## src/rtl/rst_seq_pkg.sv

```systemverilog
// Shared types and helpers for the reset sequencer: FSM states, default counter width,
// and the mapping from an "asserted" mask to per-channel output levels.
package rst_seq_pkg;

    localparam int CNT_W_DEF = 16;

    typedef enum logic [1:0] {
        ST_ASSERT,
        ST_RELEASE,
        ST_DONE
    } state_t;

    // Asserted channels take their polarity level, released ones the opposite level.
    function automatic logic [31:0] pol_apply(input logic [31:0] asserted_mask,
                                              input logic [31:0] polarity);
        return ~(asserted_mask ^ polarity);
    endfunction

endpackage

```

## src/rtl/rst_seq_timer.sv

```systemverilog
// Loadable saturating down-counter shared by the hold and gap phases.
// Latency: load visible next cycle; zero flag is combinational from the count register.
// Backpressure: none; load has priority over en, count sticks at zero.
module rst_seq_timer #(
    parameter int W = 16
) (
    input  logic         clk,
    input  logic         load,
    input  logic [W-1:0] load_val,
    input  logic         en,
    output logic         zero
);

    logic [W-1:0] cnt_q;

    // No reset term: the parent holds load high while its reset is active.
    always_ff @(posedge clk) begin
        if (load) begin
            cnt_q <= load_val;
        end else if (en && (cnt_q != '0)) begin
            cnt_q <= cnt_q - W'(1);
        end
    end

    assign zero = (cnt_q == '0);

endmodule

```

## src/rtl/rst_seq_gen.sv

```systemverilog
// Multi-channel reset sequencer: hold all channels, then release one per gap interval.
// Latency: channel k releases H + k*G cycles after restart; no input reaches rst_o combinationally.
// Backpressure: none; trig_i (or the RST_SEQ_WDOG_EN watchdog) restarts from any state.
module rst_seq_gen
    import rst_seq_pkg::*;
#(
    parameter int                NUM_CH   = 4,
    parameter int                CNT_W    = CNT_W_DEF,
    parameter logic [NUM_CH-1:0] POLARITY = '0
`ifdef RST_SEQ_WDOG_EN
    ,
    parameter int                WDOG_W   = 20
`endif
) (
    input  logic              clk,
    input  logic              rst_n,
    input  logic              trig_i,
    input  logic [CNT_W-1:0]  cfg_hold_i,
    input  logic [CNT_W-1:0]  cfg_gap_i,
`ifdef RST_SEQ_WDOG_EN
    input  logic              wdog_kick_i,
`endif
    output logic [NUM_CH-1:0] rst_o,
    output logic              busy_o,
    output logic              done_o
);

    localparam int IDX_W = (NUM_CH > 1) ? $clog2(NUM_CH) : 1;

    state_t             state_q, state_d;
    logic [NUM_CH-1:0]  mask_q, mask_d;
    logic [IDX_W-1:0]   idx_q, idx_d, idx_nxt;
    logic [CNT_W-1:0]   gap_q, gap_d;
    logic [CNT_W-1:0]   hold_m1;
    logic               tmr_load, tmr_en, tmr_zero;
    logic [CNT_W-1:0]   tmr_val;
    logic               wdog_fire;
    logic               restart;

`ifdef RST_SEQ_WDOG_EN
    logic [WDOG_W-1:0]  wdog_q;

    assign wdog_fire = (state_q == ST_DONE) && (&wdog_q) && !wdog_kick_i;

    always_ff @(posedge clk) begin
        if (!rst_n || (state_q != ST_DONE) || wdog_kick_i) begin
            wdog_q <= '0;
        end else if (!(&wdog_q)) begin
            wdog_q <= wdog_q + WDOG_W'(1);
        end
    end
`else
    assign wdog_fire = 1'b0;
`endif

    assign restart = !rst_n || trig_i || wdog_fire;
    // Hold of 0 behaves like 1; the timer counts down to zero, so load H-1.
    assign hold_m1 = (cfg_hold_i == '0) ? '0 : cfg_hold_i - CNT_W'(1);
    assign idx_nxt = idx_q + IDX_W'(1);

    always_comb begin
        state_d  = state_q;
        mask_d   = mask_q;
        idx_d    = idx_q;
        gap_d    = gap_q;
        tmr_load = 1'b0;
        tmr_en   = 1'b0;
        tmr_val  = hold_m1;
        if (restart) begin
            state_d  = ST_ASSERT;
            mask_d   = '1;
            idx_d    = '0;
            gap_d    = cfg_gap_i;
            tmr_load = 1'b1;
            tmr_val  = hold_m1;
        end else begin
            case (state_q)
                ST_ASSERT: begin
                    if (!tmr_zero) begin
                        tmr_en = 1'b1;
                    end else if ((gap_q == '0) || (NUM_CH == 1)) begin
                        mask_d  = '0;
                        state_d = ST_DONE;
                    end else begin
                        mask_d[0] = 1'b0;
                        idx_d     = '0;
                        state_d   = ST_RELEASE;
                        tmr_load  = 1'b1;
                        tmr_val   = gap_q - CNT_W'(1);
                    end
                end
                ST_RELEASE: begin
                    if (!tmr_zero) begin
                        tmr_en = 1'b1;
                    end else begin
                        mask_d[idx_nxt] = 1'b0;
                        idx_d           = idx_nxt;
                        tmr_load        = 1'b1;
                        tmr_val         = gap_q - CNT_W'(1);
                        if (32'(idx_nxt) == NUM_CH - 1) begin
                            state_d = ST_DONE;
                        end
                    end
                end
                default: begin
                end
            endcase
        end
    end

    always_ff @(posedge clk) begin
        if (!rst_n) begin
            state_q <= ST_ASSERT;
            mask_q  <= '1;
            idx_q   <= '0;
            gap_q   <= cfg_gap_i;
        end else begin
            state_q <= state_d;
            mask_q  <= mask_d;
            idx_q   <= idx_d;
            gap_q   <= gap_d;
        end
    end

    // Hold value is latched straight into the timer on entry; only gap needs its own copy.
    rst_seq_timer #(.W(CNT_W)) u_timer (
        .clk      (clk),
        .load     (tmr_load),
        .load_val (tmr_val),
        .en       (tmr_en),
        .zero     (tmr_zero)
    );

    assign rst_o  = NUM_CH'(pol_apply(32'(mask_q), 32'(POLARITY)));
    assign busy_o = (state_q != ST_DONE);
    assign done_o = (state_q == ST_DONE);

endmodule

```

## config.mk

```make
export PLATFORM = asap7
export DESIGN_NAME = rst_seq_gen
export DESIGN_NICKNAME = d
export VERILOG_FILES = /design/src/rtl/rst_seq_pkg.sv /design/src/rtl/rst_seq_timer.sv /design/src/rtl/rst_seq_gen.sv
export SDC_FILE = /design/constraint.sdc
export NUM_CORES = 1
export LEC_CHECK = 0
export BUFFER_PORTS_ARGS = -buffer_cell BUFx2_ASAP7_75t_R
export CELL_PAD_IN_SITES_DETAIL_PLACEMENT = 1
export CELL_PAD_IN_SITES_GLOBAL_PLACEMENT = 2
export CORE_MARGIN = 0.75
export CORE_UTILIZATION = 40
export CORNER = TC
export CTS_CLUSTER_SIZE = 24
export DETAILED_ROUTE_END_ITERATION = 10
export GPL_TIMING_DRIVEN = 0
export HOLD_SLACK_MARGIN = 6.0
export PLACE_DENSITY_LB_ADDON = 0.3
export SYNTH_ARGS = -nofsm -noshare
export SYNTH_HDL_FRONTEND = slang
export SYNTH_SLANG_ARGS = --single-unit
```

## constraint.sdc

```tcl
# times in ps, capacitances in fF
create_clock -name clk -period 551 [get_ports clk]
set_input_delay 165.3 -clock clk [delete_from_list [all_inputs] [get_ports clk]]
set_output_delay 165.3 -clock clk [all_outputs]
set_load 5 [all_outputs]
```

# == Word-level counts from Yosys, hierarchy flattened ==
# Index checks and enable logic that the tools add are counted.
# totals
reg_bits,40
input_bits,35
# op_classes
mux,33
n_reduce_logical,17
addsub,4
bitwise_logic,4
magnitude_cmp,2
eq_ne,10
# ops
operator,count
2-to-1 mux 16 bit,9
logical NOT 16 bit,3
"subtractor 16 x 1 -> 16 bit, second input constant",3
case mux 16 bit (2 select lines),1
nonzero test 16 bit,1
2-to-1 mux 2 bit,7
"inequality test 2 bit, second input constant",6
AND reduction 4 bit,3
2-to-1 mux 1 bit,8
2-to-1 mux 4 bit,2
inverter 4 bit,2
case mux 2 bit (2 select lines),2
case mux 4 bit (2 select lines),1
AND 4 bit,1
"equality test 2 bit, second input constant",2
nonzero test 2 bit,2
OR reduction 2 bit,2
"less-than comparator 2 x 3 -> 1 bit, second input constant",1
2-to-1 mux 3 bit,1
AND reduction 3 bit,1
"adder 2 x 1 -> 2 bit, second input constant",1
demux 1 bit (select 2 bit),1
"equality test 2 x 1 -> 1 bit, second input constant",1
"greater-or-equal comparator 2 x 1 -> 1 bit, second input constant",1
7 further kinds,8

# == Depth between registers and ports, before layout ==
# Gate-level depths: netlist (run 1).
# logic_depth
word_depth,9
mapped_depth,8
ltp_nobuf,6

# == By module ==
# A second synthesis (run 1) with hierarchy kept.
# unflattened
cells_unflattened,322
area_unflattened_um2,42.690
# modules_own_cells
mod,n_inst,cells_each,area_each_um2
rst_seq_gen,1,198,24.699
rst_seq_timer,1,124,17.992

# == Worst setup path before layout (run 1) ==
# Ideal clock, no wire load.
# synth_path
path_type,input-to-reg
start,input port cfg_hold_i[4]
end,register u_timer.cnt_q[11]
slack_ps,131.3
setup_ps,6.8
stages,6
path_buffers,0
arrival_time_ps,413.0
required_ps,544.2
cell_sequence,OR5x1 OR3x1 OR4x1 AND2x2 AO221x1 OA211x2
# synth_between
elab_chain_cells,7
# synth_lines
element,line_no,text
"start, declared",rst_seq_gen.sv:18,"input logic [CNT_W-1:0] cfg_hold_i,"
subtractor 16 x 1 -> 16 bit / logical NOT 16 bit (equally long branches),rst_seq_gen.sv:58,assign hold_m1 = (cfg_hold_i == '0) ? '0 : cfg_hold_i - CNT_W'(1);
2-to-1 mux 16 bit (*),rst_seq_gen.sv:58,
2-to-1 mux 16 bit,rst_seq_gen.sv:81,end else if ((gap_q == '0) || (NUM_CH == 1)) begin
2-to-1 mux 16 bit,rst_seq_gen.sv:79,if (!tmr_zero) begin
case mux 16 bit (2 select lines),rst_seq_gen.sv:77,case (state_q)
2-to-1 mux 16 bit (*),rst_seq_gen.sv:69,if (restart) begin
2-to-1 mux 16 bit (*),rst_seq_timer.sv:18,if (load) begin
"end signal, assigned",rst_seq_timer.sv:19,cnt_q <= load_val;
"end signal, assigned",rst_seq_timer.sv:21,cnt_q <= cnt_q - W'(1);
"end, declared",rst_seq_timer.sv:14,logic [W-1:0] cnt_q;
# Mark *: on every way between the ends. The rest lies on a longest branch, timed or not.
# A chain may end at the register's enable or synchronous reset.

# == Worst setup path after layout (run 1) ==
# layout_path
start,input port cfg_hold_i[2]
end,register u_timer.cnt_q[9]
# Same word-level chain as after synthesis.

==> out/results.ini, run 1 <==
[critical_path]
cp-start-kind=input pin
critPathArrivalTime_ps=455
endpoint_kind=flip-flop
worst-setup-path-type=in2reg
cp_max_fo=6
worst_ep_required_time_ps=606
reg2regPathDepth=7
reg2reg_to=u_timer.cnt_q[12]
slowest_delay_ps=60
r2r_start=gap_q[6]
r2r_slack_ps=202
crit_slowest_cell=OR5x1
path_cells=BUFx2, OR5x1, OR3x1, OR4x1, AND2x2, AO221x1, OA211x2

[logic_synthesis]
netlist-cell-type-count=30
synth_area_sq_um=39.4
synth_cells=317
seq_area_frac_synth=0.296
syn-mean-instance-area_sq_um=0.124
async_flop_share=0
ys_ff_latch=40
ys.flop_type=DFFHQNx1
yosys_warnings=1
syn_nets=352

[cells_and_area]
fin_nets=399
layout-drive-gt1-share=0.370
syn_to_final_growth_pct=15.0
diodes=0
layout.cells.non_filler=437
finish.utilization=0.471

[timing]
final.period_utilization=0.726
worst_slack_ps=151
final.setup.tns_ps=0
finalHoldViolations=0
rsz0062_at_grt=no
slew_viol_final=0
skew_ps=6.19
max_freq_mhz=2500
min_period_ps=400
maxSlewHeadroom=0.788
finalSetupViolCount=0
tightestPinTransition_ps=67.8

[worst_hold_path]
hold_path.class=reg2reg
hold_start=mask_q[1]
holdPathEnd=mask_q[1]
holdPathStages=1

[drt]
drtIter0Drc=38
postRouteAntennaNets=0
routedWlPerCell_microns=2.01
route.vias.total=3086
wl_microns=879
first_pass_iters=4
drc=0
drt-vias-per-instance=7.06

[global_routing]
grt_overflow_total=0
grt_use_m3=0.172
use_m4=0.0198
grt_pass1_wl_microns=1380
use_m2=0.180
busiest_layer=M2
grt_util_all_layers=0.0810
grt_max_degree=14
grt_pass1_vias=3040

[clock_network]
htreeDepth=2
clk_transition_reported_paths_ps=39
worstSkewPairLatency_ps=57
cts_sinks=40
ctsHoldBuffers=0
numCtsBuffers=5
cts_resized=0
cts_tree=built
clock_tree.buffer_depth=2
root_buffer=BUFx2
cts_setup_buffers=0

[floorplan]
initial_core_util=0.410
fp.dieW_microns=11.4
dieArea_sq_um=130
core_sq_um=96.1
core.rowCount=36
pin_count=41
die_h_microns=11.4

[placement]
place_ws_ps=89.6
dp_hpwl_microns=707
portBuffers=40
dp_cells=429
gp_congestion=0.567

[run_status]
status=completed

[power]
peakVddDrop_mv=1.38
p_leak_nw=36.4
power_per_cell_area_nw_per_um2=4500

[job]
maxCapViolCount=0

## final cells by class
class                           count  area (sq um)
Multi-Input combinational cell    244          25.9
Inverter                           20         0.875
Clock buffer                        7         0.773
Timing Repair Buffer               40          2.92
Tap cell                           72          2.10
Clock inverter                      1         0.102
Sequential cell                    40          11.7
Fill cell                         680          50.8
Buffer                             13         0.962
## sequential cells by signal, indices dropped and copies added (netlist names)
| register | flops |
|---|---|
| gap_q | 16 |
| u_timer.cnt_q | 16 |
| mask_q | 4 |
| idx_q | 2 |
| state_q | 2 |
## synth_stat cells, drive strengths merged (8+ instances only)
cell type   n  area share
AOI21       8       0.024
DFFHQN     40        0.30
AND4       15       0.039
NAND2      22       0.049
AND2       16       0.036
XOR2       11       0.045
OA21       18       0.047
NOR2       22       0.049
AO21       32       0.071
BUF        13       0.024
OAI21       8       0.024
INV        20       0.022
AND3       18       0.040
OR3        13       0.029
XNOR2      11       0.045
## per-stage QoR
step                instance area, sq um  power [mW]  hold slack [ps]
detailed placement                  44.4       0.151             52.0
floorplan                           39.4       0.140             53.5
global placement                    44.4       0.150             51.3
global route                        45.3       0.210             53.2
CTS                                 45.3       0.205             50.9
finish                              45.3       0.204             50.4
## power breakdown
group	total, mW	switching, mW	internal [mW]
combinational	0.0464	0.0212	0.0251
sequential	0.101	0.00862	0.0924
clock	0.0562	0.0306	0.0256
## placed cells by master (no fill, tap or decap)
master	Yosys	routed
BUFx2	12	57
XOR2x2	11	11
AO32x1	2	2
AND5x1	6	6
BUFx3	1	1
AND2x2	16	16
OR2x2	6	6
AO22x1	2	2
AND4x1	15	15
AND3x1	18	18
OR5x1	1	1
OR3x1	13	13
OA222x2	3	3
OAI22x1	5	5
OAI21x1	8	8
XNOR2x2	11	11
OA22x2	3	3
INVx1	20	20
NAND3x1	2	2
AO221x1	4	4
BUFx10	0	2
INVx5	0	1
OA211x2	6	6
AOI22x1	3	3
NOR3x1	1	1
NAND2x1	22	22
AOI21x1	8	8
OA21x2	18	18
DFFHQNx1	40	40
OR4x1	6	6
NOR2x1	22	22
AO21x1	32	32
## worst max-delay path by stage
stage | slack [ps] | cells past startpoint | end | start
global route | 145 | 5 | done_o | state_q[1]
CTS | 153 | 5 | done_o | state_q[1]
floorplan | 131 | 6 | u_timer.cnt_q[11] | cfg_hold_i[4]
global placement | 90 | 7 | u_timer.cnt_q[9] | cfg_hold_i[2]
detailed placement | 90 | 7 | u_timer.cnt_q[12] | cfg_hold_i[2]
finish | 151 | 7 | u_timer.cnt_q[9] | cfg_hold_i[2]
## cells by family after synthesis
logic type / count (synthesis) / synth area share
AND/OR/NAND/NOR: 128 / 0.303
XOR/XNOR: 22 / 0.0896
buffers and inverters: 33 / 0.0467
AO/OA/AOI/OAI: 94 / 0.264
flip-flops: 40 / 0.296
## worst max-delay path, delay by kind of cell
family                 cells  cell delay, ps
AND/OR/NAND/NOR            4             198
buffers and inverters      1              21
AO/OA/AOI/OAI              2              68
## per-layer routing
metal / up-vias / wire, microns
M1: 1242 / -
M2: 1679 / 364
M3: 139 / 433
M4: 26 / 60
M5: 0 / 20
M6: 0 / 0
M7: - / 0
Power figures use the tool's default switching activity.
==> inputs of run 2 (changes only) <==
--- a/config.mk
+++ b/config.mk
@@ -9,7 +9,7 @@
 export CELL_PAD_IN_SITES_DETAIL_PLACEMENT = 1
 export CELL_PAD_IN_SITES_GLOBAL_PLACEMENT = 2
 export CORE_MARGIN = 0.75
-export CORE_UTILIZATION = 40
+export CORE_UTILIZATION = 34
 export CORNER = TC
 export CTS_CLUSTER_SIZE = 24
 export DETAILED_ROUTE_END_ITERATION = 10
==> constraint.sdc (replaced) <==
# times in ps, capacitances in fF
create_clock -name clk -period 360 [get_ports clk]
set_input_delay 108 -clock clk [delete_from_list [all_inputs] [get_ports clk]]
set_output_delay 108 -clock clk [all_outputs]
set_load 5 [all_outputs]
==> out/results.ini, run 2 (synthesis results as in run 1) <==
[global_routing]
grt_pass1_vias=3106
grt_max_degree=14
grt_util_all_layers=0.0767
grt_pass1_wl_microns=1470
grt_overflow_total=0

[clock_network]
worstSkewPairLatency_ps=59
cts_tree=built
clk_transition_reported_paths_ps=28
ctsHoldBuffers=0
root_buffer=BUFx4
clock_tree.buffer_depth=2
cts_sinks=40
numCtsBuffers=5
htreeDepth=2

[critical_path]
crit_slowest_cell=OR5x1
cp-start-kind=input pin
endpoint_kind=flip-flop
path_cells=BUFx2, OR5x1, OR3x1, OR4x1, AND2x2, AO221x1, OA211x2
slowest_delay_ps=59
worst_ep_required_time_ps=413
reg2regPathDepth=7
worst-setup-path-type=in2reg
cp_max_fo=6
critPathArrivalTime_ps=397

[cells_and_area]
finish.utilization=0.401
syn_to_final_growth_pct=15.3
top_regs=gap_q: 16 flops, u_timer.cnt_q: 16 flops, mask_q: 4 flops
layout-drive-gt1-share=0.373
diodes=0
final_cell_mix=BUFx2, DFFHQNx1, AO21x1, NAND2x1, NOR2x1
fin_nets=399
mostFrequentLayoutCell=BUFx2

[timing]
final.setup.tns_ps=0
finalHoldViolations=0
finalSetupViolCount=0
slew_viol_final=0
tightestPinTransition_ps=65.7
rsz0062_at_grt=no
max_freq_mhz=2910
final.period_utilization=0.955
min_period_ps=344
maxSlewHeadroom=0.795
skew_ps=4.21

[drt]
first_pass_iters=4
wl_microns=926
route.vias.total=3109
routedWlPerCell_microns=2.09
drt-vias-per-instance=7.02
drtIter0Drc=36
wl_m3_microns=463
route.m4.wl_microns=39
postRouteAntennaNets=0
drc=0
m2_length_microns=396

[placement]
portBuffers=40
gp_congestion=0.550
dp_hpwl_microns=738

[floorplan]
fp.dieW_microns=12.3
core_sq_um=113
die_h_microns=12.3
pin_count=41
initial_core_util=0.348
core.rowCount=39
dieArea_sq_um=150

[run_status]
status=completed

[power]
p_leak_nw=36.3
power_per_cell_area_nw_per_um2=6800
peakVddDrop_mv=2.47

[worst_hold_path]
holdPathStages=1
hold_path.class=reg2reg

[job]
maxCapViolCount=0

## run 2: cell types whose count changed in the layout (fill, tap and decap cells not counted)
cell    previous run  this run
BUFx10             2         0
BUFx2             57        52
BUFx4              0         5
BUFx4f             0         1
INVx3              0         1
OR4x1              6         5
OR4x2              0         1
## run 2: critical path: cells and delay by family
family	cells	cell delay, ps
buffers and inverters	1	23
AOI/OAI and AO/OA	2	69
and+or+nand+nor	4	194
## run 2: cell type report
class / count / area [sq um]
fillers: 718 / 67.8
multi-input cells: 244 / 25.9
flip-flops and latches: 40 / 11.7
repair buffers: 40 / 2.92
well taps: 78 / 2.27
plain buffers: 13 / 0.962
inverters: 20 / 0.875
clock buffers: 6 / 0.627
clock inverters: 2 / 0.175
## run 2: per-stage QoR
stage	hold WS [ps]	instances	area (sq um)	power, mW	setup slack, ps
3_5_place_dp	52.3	435	44.6	0.231	-44.4
4_1_cts	52.1	443	45.4	0.310	11.9
6_report	51.2	443	45.4	0.308	16.2
3_3_place_gp	51.4	435	44.6	0.231	-43.0
2_1_floorplan	53.5	317	39.4	0.214	0.972
5_1_grt	53.4	443	45.4	0.318	7.24
## run 2: worst paths after layout
kind | to | slack, ps | start
worst max register to register | u_timer.cnt_q[12] | 18 | u_timer.cnt_q[4]
worst min-delay path | mask_q[1] | 51 | mask_q[1]
worst min register to register | mask_q[1] | 51 | mask_q[1]
worst max-delay path | u_timer.cnt_q[9] | 16 | cfg_hold_i[0]
## run 2: power by group
part	switching, mW	internal [mW]
combinational	0.0325	0.0385
clock	0.0491	0.0332
sequential	0.0132	0.142
total	0.0949	0.213
## run 2: metal layers
| metal | vias up | share of wire | global-route usage |
|---|---|---|---|
| M1 | 1242 | - | - |
| M4 | 28 | 0.042 | 0.0179 |
| M6 | 0 | 0 | 0 |
| M2 | 1720 | 0.43 | 0.169 |
| M7 | - | 0 | 0 |
| M5 | 0 | 0.028 | 0.0222 |
| M3 | 119 | 0.50 | 0.161 |
## run 2: timing repair
item,4_1_cts,5_1_grt
setup buffers,0,0
setup endpoints to repair,0,1
gates resized for setup,0,1
